### config.mk
export PLATFORM = ihp-sg13g2
export DESIGN_NAME = color_sample_scheduler_flat
export DESIGN_NICKNAME = d
export VERILOG_FILES = /design/src/rtl/color_sample_scheduler_if.sv /design/src/rtl/color_sample_scheduler.sv /design/src/flat_wrapper.sv
export SDC_FILE = /design/constraint.sdc
export NUM_CORES = 1
export LEC_CHECK = 0
export ABC_AREA = 1
export BUFFER_PORTS_ARGS = -buffer_cell sg13g2_buf_2
export CELL_PAD_IN_SITES_DETAIL_PLACEMENT = 2
export CELL_PAD_IN_SITES_GLOBAL_PLACEMENT = 2
export CORE_MARGIN = 30
export CORE_UTILIZATION = 35
export CTS_BUF_LIST = sg13g2_buf_8
export CTS_CLUSTER_DIAMETER = 80
export DETAILED_ROUTE_END_ITERATION = 16
export MAX_ROUTING_LAYER = Metal4
export PLACE_DENSITY = 0.92
export SYNTH_ARGS = -nofsm -noshare
export SYNTH_HDL_FRONTEND = slang
export SYNTH_SLANG_ARGS = --single-unit
### constraint.sdc
create_clock -name clk -period 2.6 [get_ports clk]
set_clock_uncertainty 0.15 [all_clocks]
set_input_delay 0 -clock clk [delete_from_list [all_inputs] [get_ports clk]]
set_output_delay 0 -clock clk [all_outputs]
set_load 0.05 [all_outputs]
### src/rtl/color_sample_scheduler_if.sv
// Byte-level command/response path between the sample scheduler (master) and the I2C transaction engine (slave).
interface color_sample_scheduler_if;
  logic       cmd_valid;
  logic       cmd_ready;
  logic       cmd_rw;
  logic [6:0] cmd_dev_addr;
  logic [7:0] cmd_reg;
  logic [7:0] cmd_wdata;
  logic       rsp_valid;
  logic [7:0] rsp_data;
  logic       rsp_nack;

  modport master (
    output cmd_valid, cmd_rw, cmd_dev_addr, cmd_reg, cmd_wdata,
    input  cmd_ready, rsp_valid, rsp_data, rsp_nack
  );

  modport slave (
    input  cmd_valid, cmd_rw, cmd_dev_addr, cmd_reg, cmd_wdata,
    output cmd_ready, rsp_valid, rsp_data, rsp_nack
  );
endinterface

### src/rtl/color_sample_scheduler.sv
// Enables the colour sensor once, then every sample period reads its 8 channel bytes and publishes C/R/G/B.
// Publish lands one cycle after the 8th ack; command fields hold while cmd_ready is low, one command outstanding.
module color_sample_scheduler #(
  parameter logic [6:0] I2C_ADDR   = 7'h29,
  parameter logic [7:0] REG_ENABLE = 8'h80,
  parameter logic [7:0] ENABLE_VAL = 8'h03,
  parameter logic [7:0] REG_CDATA  = 8'h94,
  parameter int         PERIOD_W   = 24,
  parameter int         MAX_RETRY  = 3
) (
  input  logic                  clk,
  input  logic                  rst_n,
  input  logic                  senzor_on,
  input  logic [PERIOD_W-1:0]   sample_period,
  color_sample_scheduler_if.master bus,
  output logic [15:0]           clear,
  output logic [15:0]           red,
  output logic [15:0]           green,
  output logic [15:0]           blue,
  output logic                  data_valid,
  output logic                  busy,
  output logic                  err
);

  typedef enum logic [2:0] {
    IDLE, CFG_CMD, CFG_RSP, WAIT, RD_CMD, RD_RSP, PUBLISH, ERROR
  } state_t;

  localparam int RW = (MAX_RETRY < 1) ? 1 : $clog2(MAX_RETRY + 1);
  localparam logic [RW-1:0] RETRY_MAX = RW'(MAX_RETRY);

  state_t              state_q, state_d;
  logic [RW-1:0]       retry_q;
  logic [PERIOD_W-1:0] cnt_q;
  logic [PERIOD_W-1:0] cnt_last;
  logic [2:0]          byte_idx_q;
  logic [63:0]         shadow_q;
  logic [63:0]         pub_q;
  logic                err_q;
  logic                retry_last;
  logic                rsp_ack;
  logic                rsp_nack;

  // A zero period would never match the counter, so it collapses to one WAIT cycle.
  assign cnt_last   = (sample_period == '0) ? '0 : sample_period - 1'b1;
  assign retry_last = (retry_q == RETRY_MAX);
  assign rsp_ack    = bus.rsp_valid & ~bus.rsp_nack;
  assign rsp_nack   = bus.rsp_valid &  bus.rsp_nack;

  assign bus.cmd_dev_addr = I2C_ADDR;
  assign busy       = (state_q != IDLE) && (state_q != ERROR);
  assign err        = err_q;
  assign data_valid = (state_q == PUBLISH);
  // During PUBLISH the freshly completed shadow is shown directly so values and strobe coincide.
  assign {blue, green, red, clear} = (state_q == PUBLISH) ? shadow_q : pub_q;

  always_ff @(posedge clk or negedge rst_n) begin
    if (!rst_n) begin
      state_q <= IDLE;
    end else begin
      state_q <= state_d;
    end
  end

  always_comb begin
    state_d       = state_q;
    bus.cmd_valid = 1'b0;
    bus.cmd_rw    = 1'b0;
    bus.cmd_reg   = 8'h00;
    bus.cmd_wdata = 8'h00;
    case (state_q)
      IDLE: begin
        if (senzor_on) state_d = CFG_CMD;
      end
      CFG_CMD: begin
        bus.cmd_valid = 1'b1;
        bus.cmd_reg   = REG_ENABLE;
        bus.cmd_wdata = ENABLE_VAL;
        if (bus.cmd_ready)   state_d = CFG_RSP;
        else if (!senzor_on) state_d = IDLE;
      end
      CFG_RSP: begin
        if (bus.rsp_valid) begin
          if (!senzor_on)        state_d = IDLE;
          else if (bus.rsp_nack) state_d = retry_last ? ERROR : CFG_CMD;
          else                   state_d = WAIT;
        end
      end
      WAIT: begin
        if (!senzor_on)             state_d = IDLE;
        else if (cnt_q == cnt_last) state_d = RD_CMD;
      end
      RD_CMD: begin
        bus.cmd_valid = 1'b1;
        bus.cmd_rw    = 1'b1;
        bus.cmd_reg   = REG_CDATA + {5'd0, byte_idx_q};
        if (bus.cmd_ready)   state_d = RD_RSP;
        else if (!senzor_on) state_d = IDLE;
      end
      RD_RSP: begin
        if (bus.rsp_valid) begin
          if (!senzor_on)              state_d = IDLE;
          else if (bus.rsp_nack)       state_d = retry_last ? ERROR : RD_CMD;
          else if (byte_idx_q == 3'd7) state_d = PUBLISH;
          else                         state_d = RD_CMD;
        end
      end
      PUBLISH: begin
        state_d = senzor_on ? WAIT : IDLE;
      end
      ERROR: begin
        if (!senzor_on) state_d = IDLE;
      end
      default: state_d = IDLE;
    endcase
  end

  always_ff @(posedge clk or negedge rst_n) begin
    if (!rst_n) begin
      retry_q    <= '0;
      cnt_q      <= '0;
      byte_idx_q <= '0;
      shadow_q   <= '0;
      pub_q      <= '0;
      err_q      <= 1'b0;
    end else begin
      case (state_q)
        IDLE: begin
          retry_q <= '0;
          if (senzor_on) err_q <= 1'b0;
        end
        CFG_RSP, RD_RSP: begin
          if (rsp_nack && !retry_last) retry_q <= retry_q + 1'b1;
          if (rsp_ack) begin
            retry_q <= '0;
            cnt_q   <= '0;
            if (state_q == RD_RSP) begin
              shadow_q[{byte_idx_q, 3'b000} +: 8] <= bus.rsp_data;
              byte_idx_q <= byte_idx_q + 1'b1;
            end
          end
        end
        WAIT: begin
          cnt_q <= cnt_q + 1'b1;
          if (cnt_q == cnt_last) byte_idx_q <= '0;
        end
        PUBLISH: begin
          pub_q <= shadow_q;
          cnt_q <= '0;
        end
        default: ;
      endcase
      if (state_d == ERROR) err_q <= 1'b1;
    end
  end

endmodule

### src/flat_wrapper.sv
// flat-port wrapper written by rule: the top's interface ports become plain ports
module color_sample_scheduler_flat 
#(
  parameter logic [6:0] I2C_ADDR   = 7'h29,
  parameter logic [7:0] REG_ENABLE = 8'h80,
  parameter logic [7:0] ENABLE_VAL = 8'h03,
  parameter logic [7:0] REG_CDATA  = 8'h94,
  parameter int         PERIOD_W   = 24,
  parameter int         MAX_RETRY  = 3
)
  (clk, rst_n, senzor_on, sample_period, clear, red, green, blue, data_valid, busy, err, bus_cmd_valid, bus_cmd_rw, bus_cmd_dev_addr, bus_cmd_reg, bus_cmd_wdata, bus_cmd_ready, bus_rsp_valid, bus_rsp_data, bus_rsp_nack);
  color_sample_scheduler_if bus_i ();
  input  logic clk;
  input  logic rst_n;
  input  logic senzor_on;
  input  logic [PERIOD_W-1:0] sample_period;
  output logic [15:0] clear;
  output logic [15:0] red;
  output logic [15:0] green;
  output logic [15:0] blue;
  output logic data_valid;
  output logic busy;
  output logic err;
  output wire logic [$bits(bus_i.cmd_valid)-1:0] bus_cmd_valid;
  output wire logic [$bits(bus_i.cmd_rw)-1:0] bus_cmd_rw;
  output wire logic [$bits(bus_i.cmd_dev_addr)-1:0] bus_cmd_dev_addr;
  output wire logic [$bits(bus_i.cmd_reg)-1:0] bus_cmd_reg;
  output wire logic [$bits(bus_i.cmd_wdata)-1:0] bus_cmd_wdata;
  input wire logic [$bits(bus_i.cmd_ready)-1:0] bus_cmd_ready;
  input wire logic [$bits(bus_i.rsp_valid)-1:0] bus_rsp_valid;
  input wire logic [$bits(bus_i.rsp_data)-1:0] bus_rsp_data;
  input wire logic [$bits(bus_i.rsp_nack)-1:0] bus_rsp_nack;
  assign bus_cmd_valid = bus_i.cmd_valid;
  assign bus_cmd_rw = bus_i.cmd_rw;
  assign bus_cmd_dev_addr = bus_i.cmd_dev_addr;
  assign bus_cmd_reg = bus_i.cmd_reg;
  assign bus_cmd_wdata = bus_i.cmd_wdata;
  assign bus_i.cmd_ready = bus_cmd_ready;
  assign bus_i.rsp_valid = bus_rsp_valid;
  assign bus_i.rsp_data = bus_rsp_data;
  assign bus_i.rsp_nack = bus_rsp_nack;
  color_sample_scheduler #(.I2C_ADDR(I2C_ADDR), .REG_ENABLE(REG_ENABLE), .ENABLE_VAL(ENABLE_VAL), .REG_CDATA(REG_CDATA), .PERIOD_W(PERIOD_W), .MAX_RETRY(MAX_RETRY)) u_core (.clk(clk), .rst_n(rst_n), .senzor_on(senzor_on), .sample_period(sample_period), .bus(bus_i), .clear(clear), .red(red), .green(green), .blue(blue), .data_valid(data_valid), .busy(busy), .err(err));
endmodule
# --- Word-level counts from Yosys, hierarchy flattened ---
# Index checks and enable logic that the tools add are counted.
op_classes:
  add_sub_neg: 6
  multipliers: 0
  div: 0
  magnitude_cmp: 0
  eq_ne: 16
  n_shift: 2
  mux: 36
  bitwise: 3
  n_reduce_logical: 18
op_table:
  columns: ["operator", "count"]
  rows:
  - ["one-hot mux 24 bit (3 select lines)", 1]
  - ["bitwise mux 64 bit", 1]
  - ["2-to-1 mux 64 bit", 1]
  - ["variable shift 8 x 8 -> 64 bit (first input constant)", 1]
  - ["variable part select 8 x 8 -> 64 bit", 1]
  - ["2-to-1 mux 24 bit", 2]
  - ["2-to-1 mux 3 bit", 16]
  - ["adder 24 x 1 -> 24 bit (second input constant)", 1]
  - ["equality test 24 bit", 1]
  - ["zero test 24 bit", 1]
  - ["one-hot mux 3 bit (8 select lines)", 1]
  - ["subtractor 24 x 1 -> 24 bit (second input constant)", 1]
  - ["equality test 3 bit (second input constant)", 6]
  - ["one-hot mux 8 bit (2 select lines)", 1]
  - ["2-to-1 mux 2 bit", 6]
  - ["adder 8 x 3 -> 8 bit (first input constant)", 1]
  - ["negator 6 -> 8 bit", 1]
  - ["nonzero test 2 bit", 4]
  - ["equality test 3 x 2 -> 1 bit (second input constant)", 2]
  - ["!= test 2 x 1 -> 1 bit (second input constant)", 3]
  - ["one-hot mux 3 bit (2 select lines)", 1]
  - ["AND reduction 2 bit", 3]
  - ["nonzero test 3 bit", 2]
  - ["2-to-1 mux 1 bit", 5]
  - ["other kinds (15)", 18]
word_totals:
  reg_bits: 161
  latch_bits: 0
  ram_bits: 0
  romBits: 0
  in_bits: 38
  output_inout_bits: 92
  wordCells: 88
  n_memories: 0

# --- Longest topological paths before layout ---
# Gate-level depths: netlist (run 1).
logic_depth:
  ltp_word: 9
  depth_mapped: 28
  depth_no_buf: 28

# --- Least setup slack after synthesis (run 1) ---
# No wires, ideal clock.
synth_timing:
  path_type: "input port to flip-flop"
  start: "input port sample_period[1]"
  end: "register u_core.byte_idx_q[1]"
  setup_ns: 0.119
  arrival_ns: 2.152
  required_ns: 2.331
  setup_slack_ns: 0.180
  stages: 20
  path_buffers: 0
  path_cell_list: "nor2_2 > nand4_1 > nor3_2 > nand4_1 > nor3_2 > nand4_1 > nor3_2 > nand3_1 > nor2_2 > nand3b_1 > nand2_1 > xor2_1 > nand2_1 > nor2_2 > nand2_2 > nand2_1 > nand2_2 > nor2_2 > nor2_1 > nor2_2"
synth_between:
  elab_chain_cells: 5
  word_cells_on_any_way: 6
  cone_classes: "add/sub: 1; eq/ne: 2; mux: 1; reduce/logical: 2"
synth_rtl:
  columns: ["item", "line", "source"]
  rows:
  - ["start, declared", "flat_wrapper.sv:16", "input logic [PERIOD_W-1:0] sample_period;"]
  - ["subtractor 24 x 1 -> 24 bit / zero test 24 bit (equally long branches)", "color_sample_scheduler.sv:45", "assign cnt_last = (sample_period == '0) ? '0 : sample_period - 1'b1;"]
  - ["2-to-1 mux 24 bit (*)", "color_sample_scheduler.sv:45", null]
  - ["equality test 24 bit (*)", "color_sample_scheduler.sv:145", "if (cnt_q == cnt_last) byte_idx_q <= '0;"]
  - ["!= test 2 x 1 -> 1 bit (no line) (*)", null, null]
  - ["AND reduction 4 bit (no line) (*)", null, null]
  - ["end signal, assigned", "color_sample_scheduler.sv:139", "byte_idx_q <= byte_idx_q + 1'b1;"]
  - ["end, declared", "color_sample_scheduler.sv:36", "logic [2:0] byte_idx_q;"]
# Mark *: on every way between the ends. The rest lies on a longest branch, timed or not.
# A chain may end at the register's enable or synchronous reset.

# --- Worst setup path after layout (run 1) ---
# Ends and elaborated chain as after synthesis.

==> summary.txt, run 1 <==
Global routing
  • Gr ovfl total: 0
  • Largest net degree at the start of global routing: 17
  • GR peak layer: Metal2
  • Initial antenna violation count: 0
  • Global Route Metal3 Usage: 10.1%
  • Total GRT Usage: 9.78%
  • Vias in the first global route: 7137
  • Metal4 usage: 0.150%
  • GR Util Metal2: 19.0%
  • First-pass GRT wire length: 53.9 mm

Worst setup path
  • Slowest cell on the critical path: nand4_1
  • CP Data Required Time: 2.64 ns
  • Worst Path Buf+Inv: 4
  • Most frequent cell on the critical path: nand2_1
  • Worst Path Arrival: 2.48 ns
  • Worst-path fanout max: 8
  • WS Path Type: in -> reg
  • CP startpoint kind: primary input
  • CP max stage delay: 0.20 ns
  • Crit end category: flip-flop
  • Crit path max-delay family: simple AND/OR/NAND/NOR gates

Synth
  • Sequential element share of the synthesized area: 57.1%
  • Synth warn: 1
  • Cell variety after synth: 26
  • Mapped Cells: 826
  • Synth Register Bits: 161
  • Mapped Area: 0.0138 sq mm
  • Mapped Avg Cell Area: 16.7 sq um

STA
  • Final Slew Violations: 0
  • Worst relative slew slack: 86.9%
  • Max-fanout violation count: 1
  • F_max: 0.410 GHz
  • Final hold vios: 0
  • Post-route clock period utilization: 93.9%
  • Final setup violation count: 0
  • Hold WS: 0.118 ns
  • Fin crit period: 2.44 ns
  • Worst Tran Pin Value: 0.328 ns

Die
  • Die Wd: 259 microns
  • Core area: 0.0390 sq mm
  • Initial Utilization: 35.4%
  • # IOs: 130
  • Vert. Die Dim: 259 microns
  • Core Rows: 52
  • # Taps: 0
  • Die area: 0.0669 sq mm

Clock network
  • Longest Clk Path Bufs: 3
  • Clock sink count: 161
  • CTS Root Cell: buf_8
  • Num CTS Buffers: 49
  • Clk Latency, worst-skew pair: 0.31 ns
  • H-tree Lvls: 5
  • Clk slew on worst S/H paths: 0.03 ns
  • CTS tree: built

Outcome
  • Failing checks: max-fanout violations
  • Status: finished, violations left

Route
  • 1st-pass router iterations: 4
  • Vias: 6527
  • DRC viols: 0
  • Initial DRC count: 285
  • Wirelength per Cell: 33.7 microns
  • Post-DR vias/cell: 6.04
  • Detailed Route WL: 36.4 mm
  • ANT nets after route: 0

Final layout
  • Proportion of layout cells with a drive suffix above 1: 19.4%
  • Final Util: 43.4%
  • ANT cells: 0
  • Register area: 0.00789 sq mm
  • Layout fillers: 2529
  • Multi-input logic area: 0.00518 sq mm
  • Nets: 1119
  • Area growth from synthesis to layout: 22.6%

Pwr
  • Static Leak: 1450 nW
  • P per Cell Area: 390 mW/mm^2
  • Worst vdd rail ir drop: 4.67 mV

Run
  • Max_cap viols: 0

Placement
  • DP Wirelength: 26.4 mm
  • Routability cong.: 0.645
  • Port bufs: 114

Min path
  • HP Class: in -> reg
-- final timing paths --
check	startpoint	endpoint	slack, ns	depth (start not counted)
worst max-delay path	sample_period[1]	u_core.byte_idx_q[1]	0.16	26
worst min-delay path	sample_period[23]	u_core.err	0.12	10
worst max register to register	u_core.cnt_q[0]	u_core.cnt_q[22]	0.17	28
worst min register to register	u_core.shadow_q[49]	u_core.shadow_q[49]	0.14	2
max in group asynchronous	rst_n	u_core.shadow_q[32]	1.28	6
min in group asynchronous	rst_n	u_core.shadow_q[42]	0.18	2
-- tightest hold or removal path, cell delays in order --
cell     delay (ns)
buf_2          0.06
nand2_1        0.05
xor2_1         0.07
nand2_1        0.05
nor2_2         0.04
nand2_2        0.04
o21ai_1        0.08
buf_1          0.08
nand3_1        0.04
nand2_1        0.04
-- repair_timing --
| action | CTS | global route |
|---|---|---|
| resized for setup | 10 | 25 |
| setup buffers | 16 | 23 |
| setup endpoints to repair | 2 | 13 |
| endpoints found under the hold margin | 74 | 0 |
| hold buffers | 15 | 0 |
| pin swaps | 3 | 13 |
-- layer usage --
layer / share of wire (%) / wire length, microns
Metal4: 2.0 / 724
Metal5: 0 / 0
Metal3: 39 / 14200
Metal2: 59 / 21500
-- final cells by class --
cell class / instances / share of cell area [%]
inverter: 86 / 2.85
clock buffer: 49 / 6.83
timing repair buffer: 238 / 12.4
sequential: 161 / 46.6
clock inverter: 1 / 0.0322
tie: 15 / 0.643
multi-input combinational: 530 / 30.6
-- registers in the layout, indices dropped and copies added, names as in the netlist --
name,count
u_core.byte_idx_q,3
u_core.pub_q,64
u_core.err,1
u_core.state_q,3
u_core.retry_q,2
u_core.shadow_q,64
u_core.cnt_q,24
-- cell families (layout without fill, tap and decap cells) --
logic type      Yosys count  count (layout)  synth area share, %
simple gates            331             331                 19.0
flops                   161             161                 57.1
buf+inv                 133             374                 5.89
compound gates          120             120                 7.99
mux                      60              60                 7.88
xor+xnor                 19              19                 2.00
other cells               2              15                0.105
-- through the flow --
step                      worst slack, ns  std cells  total power [mW]  setup TNS (ns)  instance area, sq um
after floorplan                     0.180        839              4.14               0                 13900
after detailed placement           -0.200        978              4.42          -0.282                 15100
after CTS                         0.00324       1059              6.59               0                 16700
after global routing              -0.0810       1080              6.82          -0.194                 16900
after global placement            -0.0524        978              4.38         -0.0524                 15100
final                               0.160       1080              6.60               0                 16900
-- cell usage after synthesis --
cell / number / share of area [%]
nand3b_1: 3 / 0.28
tiehi: 1 / 0.053
nor2_1: 63 / 3.3
nand2_2: 2 / 0.16
xor2_1: 2 / 0.21
mux2_1: 60 / 7.9
inv_1: 86 / 3.4
o21ai_1: 92 / 6.0
a21o_1: 2 / 0.18
nand2_1: 175 / 9.2
dfrbpq_1: 161 / 57
nand4_1: 4 / 0.32
a21oi_1: 24 / 1.6
nand3_1: 32 / 2.1
nand2b_1: 6 / 0.39
nor2b_1: 4 / 0.26
xnor2_1: 17 / 1.8
nor3_2: 3 / 0.35
and2_1: 2 / 0.13
a22oi_1: 1 / 0.079
buf_1: 45 / 2.4
nor2_2: 6 / 0.47
nor3_1: 31 / 2.0
tielo: 1 / 0.053
buf_2: 2 / 0.13
a221oi_1: 1 / 0.11
-- report_power, final --
group | total, mW | internal, mW | switching [mW]
combinational | 0.782 | 0.222 | 0.559
clock | 2.17 | 1.38 | 0.792
sequential | 3.65 | 3.56 | 0.0908
total | 6.60 | 5.16 | 1.44
-- cells in the final DEF (no fill, tap or decap), types with 12 or more instances in the layout --
cell / Yosys / layout
nor3_1: 31 / 27
inv_1: 86 / 79
mux2_1: 60 / 60
xnor2_1: 17 / 17
nor2_2: 6 / 16
buf_8: 0 / 49
nor2_1: 63 / 53
a21oi_1: 24 / 22
dfrbpq_1: 161 / 158
o21ai_1: 92 / 92
buf_2: 2 / 115
buf_1: 45 / 104
nand2_1: 175 / 172
dlygate4sd3_1: 0 / 14
nand3_1: 32 / 32
tielo: 1 / 12
No activity file was read; power rests on OpenSTA's default activity.
==> run 2, diff against run 1 <==
--- a/config.mk
+++ b/config.mk
@@ -10,12 +10,11 @@
 export CELL_PAD_IN_SITES_DETAIL_PLACEMENT = 2
 export CELL_PAD_IN_SITES_GLOBAL_PLACEMENT = 2
 export CORE_MARGIN = 30
-export CORE_UTILIZATION = 35
-export CTS_BUF_LIST = sg13g2_buf_8
+export CORE_UTILIZATION = 34
 export CTS_CLUSTER_DIAMETER = 80
 export DETAILED_ROUTE_END_ITERATION = 16
 export MAX_ROUTING_LAYER = Metal4
-export PLACE_DENSITY = 0.92
+export PLACE_DENSITY = 0.9
 export SYNTH_ARGS = -nofsm -noshare
 export SYNTH_HDL_FRONTEND = slang
 export SYNTH_SLANG_ARGS = --single-unit
==> run 2 against run 1 <==
Against the previous run:
- the flow still finishes with violations (max-fanout violations)
- sequential cell count stayed put
- core utilization is 0.90 points lower
- combinational power is 2% lower
- hold slack worse by 0.080 ns
- first-iteration DRC count is 30% lower
- count of clock-buffer cells in the layout stayed put
- wire length is 5.5% lower
- critical path type is now reg -> reg
- die area is 2.3% higher
- clock power is 24% higher
- fmax hardly changed
- via count is 4.2% lower
- sequential power hardly changed
==> summary.txt, run 2 (synthesis results as in run 1) <==
Global routing
  • Initial antenna violation count: 0 (unchanged)
  • Largest net degree at the start of global routing: 17 (unchanged)
  • First-pass GRT wire length: 51.7 mm (-4.0%)
  • Vias in the first global route: 6781 (-5.0%)
  • Total GRT Usage: 9.05% (-0.73 points)
  • Gr ovfl total: 0 (unchanged)

Pwr
  • Worst vdd rail ir drop: 8.10 mV (+73%)
  • P per Cell Area: 414 mW/mm^2 (+6.1%)
  • Static Leak: 1520 nW (+4.7%)

Worst setup path
  • Slowest cell on the critical path: dfrbpq_2
  • Worst-path fanout max: 3 (-5)
  • Crit path max-delay family: simple AND/OR/NAND/NOR gates
  • CP startpoint kind: flip-flop
  • CP Data Required Time: 2.70 ns (+0.06 ns)
  • CP max stage delay: 0.20 ns (about the same)
  • WS Path Type: reg -> reg
  • Worst Path Buf+Inv: 9 (+5)
  • Worst Path Arrival: 2.54 ns (+0.06 ns)
  • Crit end category: flip-flop

Outcome
  • Status: finished, violations left
  • Failing checks: max-fanout violations

Placement
  • Post-placement cell count: 980 (+0.20%)
  • DP Wirelength: 25.4 mm (-4.0%)
  • Port bufs: 114 (unchanged)
  • Routability cong.: 0.646 (+0.23%)

Route
  • WL Metal3: 13.6 mm (-4.4%)
  • Routed wl Metal4: 267 microns (-63%)
  • Initial DRC count: 199 (-30%)
  • DRC viols: 0 (unchanged)
  • Vias: 6251 (-4.2%)
  • ANT nets after route: 0 (unchanged)
  • Metal2 WL: 20.5 mm (-4.4%)
  • 1st-pass router iterations: 4 (unchanged)
  • Wirelength per Cell: 32.2 microns (-4.5%)
  • Post-DR vias/cell: 5.85 (-3.2%)
  • Detailed Route WL: 34.4 mm (-5.5%)

Die
  • Initial Utilization: 34.3% (-1.2 points)
  • Die Wd: 262 microns (+1.1%)
  • # IOs: 130 (unchanged)
  • Die area: 0.0684 sq mm (+2.3%)
  • Vert. Die Dim: 262 microns (+1.1%)
  • Core Rows: 53 (+1.9%)
  • # Taps: 0 (unchanged)
  • Core area: 0.0403 sq mm (+3.4%)

Final layout
  • Most frequent cells in the layout: nand2_1, dfrbpq_1, buf_2, buf_1, o21ai_1
  • Most common cell after layout, fill and taps aside: nand2_1
  • Final Util: 42.5% (-0.90 points)
  • Area growth from synthesis to layout: 24.1%
  • Proportion of layout cells with a drive suffix above 1: 18.6% (-0.72 points)
  • Layout Cells excl Fill: 1068 (-1.1%)
  • ANT cells: 0 (unchanged)
  • Biggest regs: u_core.pub_q x64, u_core.shadow_q x64, u_core.cnt_q x24
  • Nets: 1107 (-1.1%)

STA
  • Fin crit period: 2.44 ns (-0.000659 ns)
  • F_max: 0.410 GHz (about the same)
  • Worst Tran Pin Value: 0.334 ns (+0.00577 ns)
  • Final setup violation count: 0 (unchanged)
  • Final Slew Violations: 0 (unchanged)
  • Worst relative slew slack: 86.7% (-0.23 points)
  • Post-route clock period utilization: 93.8% (about the same)
  • Max-fanout violation count: 1 (unchanged)
  • Final hold vios: 0 (unchanged)

Min path
  • HP Class: in -> reg

Clock network
  • Clock sink count: 161 (unchanged)
  • CTS tree: built
  • Num CTS Buffers: 49 (unchanged)
  • Clk slew on worst S/H paths: 0.03 ns (about the same)
  • H-tree Lvls: 5 (unchanged)
  • Clk Latency, worst-skew pair: 0.38 ns (+0.07 ns)
  • Longest Clk Path Bufs: 3 (unchanged)
  • CTS Root Cell: buf_8

Run
  • Max_cap viols: 0 (unchanged)
[run 2: cell types whose count changed in the layout (fill, tap and decap cells not counted), moves of 3 or more]
cell,before,now
buf_16,0,16
buf_8,49,33
buf_1,104,94
nor2_1,53,57
nor2_2,16,12
buf_4,4,1
[run 2: where the power goes]
part	total, mW	switching [mW]	internal (mW)
clock network	2.68	0.857	1.83
registers	3.65	0.0874	3.56
logic	0.768	0.546	0.222
total	7.10	1.49	5.61
[run 2: what timing repair did]
action / in CTS / in global routing
endpoints found under the setup margin: 2 / 15
resized for setup: 2 / 21
pin swaps: 0 / 15
endpoints found under the hold margin: 100 / 1
cloned: 0 / 0
hold buffers: 16 / 1
setup buffers: 1 / 22
[run 2: final timing paths]
kind                                       end           startpoint  slack (ns)  cells past startpoint
max                           u_core.cnt_q[23]      u_core.cnt_q[1]        0.16                     28
min                          u_core.state_q[2]    sample_period[22]        0.04                      9
max reg2reg                   u_core.cnt_q[23]      u_core.cnt_q[1]        0.16                     28
min reg2reg                u_core.shadow_q[16]  u_core.shadow_q[16]        0.14                      2
max in group asynchronous     u_core.pub_q[51]                rst_n        1.38                      5
min in group asynchronous     u_core.pub_q[57]                rst_n        0.30                      3
[run 2: cell type report]
cell class,instances,area (sq um)
Inverter,86,479
Fill cell,2635,23200
Tie cell,15,109
Timing Repair Buffer,226,1990
Clock inverter,1,5.44
Sequential cell,161,7890
Clock buffer,49,1500
Multi-Input combinational cell,530,5150
[run 2: through the flow]
step | TNS (ns) | total power, mW | cell area (sq um) | worst slack (ns) | hold WS, ns
2_1_floorplan | 0 | 4.14 | 13900 | 0.180 | -0.0530
3_5_place_dp | -0.167 | 4.41 | 15100 | -0.0673 | 0.0836
3_3_place_gp | -0.0183 | 4.38 | 15100 | -0.0183 | 0.0721
6_report | 0 | 7.10 | 17100 | 0.160 | 0.0380
4_1_cts | 0 | 7.12 | 16900 | 0.00286 | 0.00969
5_1_grt | -0.0890 | 7.34 | 17100 | -0.0406 | 0.0673
[run 2: tightest hold or removal path: cells and delay by family]
kind / cells / cell delay [ns]
AOI/OAI and AO/OA: 1 / 0.07
and+or+nand+nor: 5 / 0.21
buffers and inverters: 2 / 0.14
xor gates and xnor gates: 1 / 0.08
[run 2: routing by layer]
layer | up-vias | GRT usage (%) | part of all wire (%)
Metal1 | 3269 | - | -
Metal2 | 2951 | 17.8 | 60
Metal3 | 31 | 9.27 | 40
Metal4 | 0 | 0 | 0.78
Metal5 | - | - | 0
==> run 3, diff against run 2 <==
--- a/config.mk
+++ b/config.mk
@@ -13,7 +13,6 @@
 export CORE_UTILIZATION = 34
 export CTS_CLUSTER_DIAMETER = 80
 export DETAILED_ROUTE_END_ITERATION = 16
-export MAX_ROUTING_LAYER = Metal4
 export PLACE_DENSITY = 0.9
 export SYNTH_ARGS = -nofsm -noshare
 export SYNTH_HDL_FRONTEND = slang
==> run 3 against run 2 <==
Against the previous run:
- the run still ends with max-fanout violations unresolved
- combinational power about the same
- design area unchanged
- register-to-register slack about the same
- highest routed layer is now Metal5
- largest cell class unchanged
- die area unchanged
- final cell count unchanged
- non-clock buffer count unchanged
==> summary.txt, run 3 (synthesis results as in run 1) <==
Final layout
  • ANT cells: 0 (unchanged)
  • Final Util: 42.5% (unchanged)
  • Proportion of layout cells with a drive suffix above 1: 18.6% (unchanged)
  • Area growth from synthesis to layout: 24.1% (unchanged)
  • Most frequent cells in the layout: nand2_1, dfrbpq_1, buf_2, buf_1, o21ai_1
  • Most common cell after layout, fill and taps aside: nand2_1
  • Nets: 1107 (unchanged)
  • Post-route cell area: 0.0171 sq mm (unchanged)
  • Biggest regs: u_core.pub_q x64, u_core.shadow_q x64, u_core.cnt_q x24

Global routing
  • Initial antenna violation count: 0 (unchanged)
  • Gr ovfl total: 0 (unchanged)
  • First-pass GRT wire length: 51.6 mm (-0.22%)
  • GR Util Metal2: 17.9% (+0.063 points)
  • Total GRT Usage: 6.55% (-2.5 points)
  • Largest net degree at the start of global routing: 17 (unchanged)
  • Global Route Metal3 Usage: 9.24% (-0.035 points)
  • Vias in the first global route: 6716 (-0.96%)
  • Metal4 usage: 0% (unchanged)
  • GR peak layer: Metal2

Route
  • Post-DR vias/cell: 5.87 (+0.35%)
  • Initial DRC count: 192 (-3.5%)
  • ANT nets after route: 0 (unchanged)
  • Routed wl Metal4: 283 microns (+6.0%)
  • DRC viols: 0 (unchanged)
  • Vias: 6273 (+0.35%)
  • Detailed Route WL: 34.4 mm (-0.10%)
  • Wirelength per Cell: 32.2 microns (-0.10%)
  • 1st-pass router iterations: 7 (+3)
  • Metal2 WL: 20.5 mm (-0.26%)
  • WL Metal3: 13.6 mm (about the same)

Worst setup path
  • Worst-path fanout max: 3 (unchanged)
  • Critical Path Source: u_core.cnt_q[1]
  • CP max stage delay: 0.20 ns (about the same)
  • Worst r2r src: u_core.cnt_q[1]
  • CP startpoint kind: flip-flop
  • Slowest cell on the critical path: dfrbpq_2
  • WS Path Type: reg -> reg
  • Worst Path Arrival: 2.54 ns (about the same)
  • Crit end category: flip-flop
  • CP Data Required Time: 2.70 ns (about the same)

Die
  • Vert. Die Dim: 262 microns (unchanged)
  • Initial Utilization: 34.3% (unchanged)
  • # Taps: 0 (unchanged)
  • Core Rows: 53 (unchanged)
  • # IOs: 130 (unchanged)
  • Core area: 0.0403 sq mm (unchanged)
  • Die Wd: 262 microns (unchanged)
  • Die area: 0.0684 sq mm (unchanged)

Clock network
  • CTS tree: built
  • Clk slew on worst S/H paths: 0.03 ns (about the same)
  • Clk Latency, worst-skew pair: 0.37 ns (about the same)
  • Clock sink count: 161 (unchanged)
  • CTS Root Cell: buf_8
  • Longest Clk Path Bufs: 3 (unchanged)
  • H-tree Lvls: 5 (unchanged)
  • Num CTS Buffers: 49 (unchanged)

Pwr
  • Static Leak: 1520 nW (unchanged)
  • P per Cell Area: 414 mW/mm^2 (about the same)
  • Worst vdd rail ir drop: 8.06 mV (-0.52%)

STA
  • Worst Tran Pin Value: 0.348 ns (+0.0144 ns)
  • Final Slew Violations: 0 (unchanged)
  • Final hold vios: 0 (unchanged)
  • Worst relative slew slack: 86.1% (-0.58 points)
  • F_max: 0.409 GHz (-0.18%)
  • Post-route clock period utilization: 94.0% (+0.17 points)
  • Max-fanout violation count: 1 (unchanged)
  • Final setup violation count: 0 (unchanged)
  • Hold WS: 0.0380 ns (-0.0000268 ns)
  • Final setup margin: 0.156 ns (-0.00444 ns)
  • Setup TNS: 0 ns (unchanged)
  • Fin crit period: 2.44 ns (+0.00444 ns)

Placement
  • Port bufs: 114 (unchanged)
  • Routability cong.: 0.521 (-19%)
  • DP Wirelength: 25.4 mm (unchanged)
  • Pre-CTS setup slack: -0.0673 ns (unchanged)
  • Placed cell area: 0.0151 sq mm (unchanged)

Min path
  • HP Class: in -> reg
  • Hold Crit Start: sample_period[22]

Outcome
  • Failing checks: max-fanout violations
  • Status: finished, violations left

Run
  • Max_cap viols: 0 (unchanged)
-- run 3: cell counts in the layout (fill, tap and decap cells not counted) --
No cell type changed its count.
-- run 3: worst max-delay path, delay by kind of cell, from the launching register on --
family / cells / cell delay, ns
DFF: 1 / 0.20
xor gates and xnor gates: 1 / 0.11
and+or+nand+nor: 18 / 1.44
buffers and inverters: 9 / 0.42
-- run 3: timing repair --
action	CTS	global route
gates resized for setup	2	21
hold endpoints to repair	100	1
setup buffers	1	22
pin swaps	0	15
setup endpoints to repair	2	15
hold buffers	16	1
-- run 3: report_power, final --
part | switching (mW) | internal, mW
sequential | 0.0872 | 3.56
clock | 0.851 | 1.82
combinational | 0.547 | 0.222
total | 1.49 | 5.61
-- run 3: cell type report --
class                      count  area, sq um
fill                        2635        23200
sequential                   161         7890
multi-input combinational    530         5150
timing repair buffer         226         1990
clock buffer                  49         1500
inverter                      86          479
tie                           15          109
clock inverter                 1         5.44
-- run 3: metal layers --
layer,share of wire [%],up-vias
Metal2,60,2954
Metal4,0.82,2
Metal1,-,3272
Metal3,40,45
Metal5,0.015,-
-- run 3: metrics by stage --
step | power, mW | std cells
after floorplan | 4.14 | 839
after global placement | 4.38 | 980
after detailed placement | 4.41 | 980
after CTS | 7.12 | 1047
after global routing | 7.34 | 1068
final | 7.09 | 1068
-- run 3: final timing paths --
path	to	slack, ns	depth (start not counted)
max in group asynchronous	u_core.pub_q[51]	1.38	5
min in group asynchronous	u_core.shadow_q[16]	0.30	3
worst max-delay path	u_core.cnt_q[23]	0.16	28
worst max register to register	u_core.cnt_q[23]	0.16	28
worst min register to register	u_core.shadow_q[56]	0.14	2
worst min-delay path	u_core.state_q[2]	0.04	9
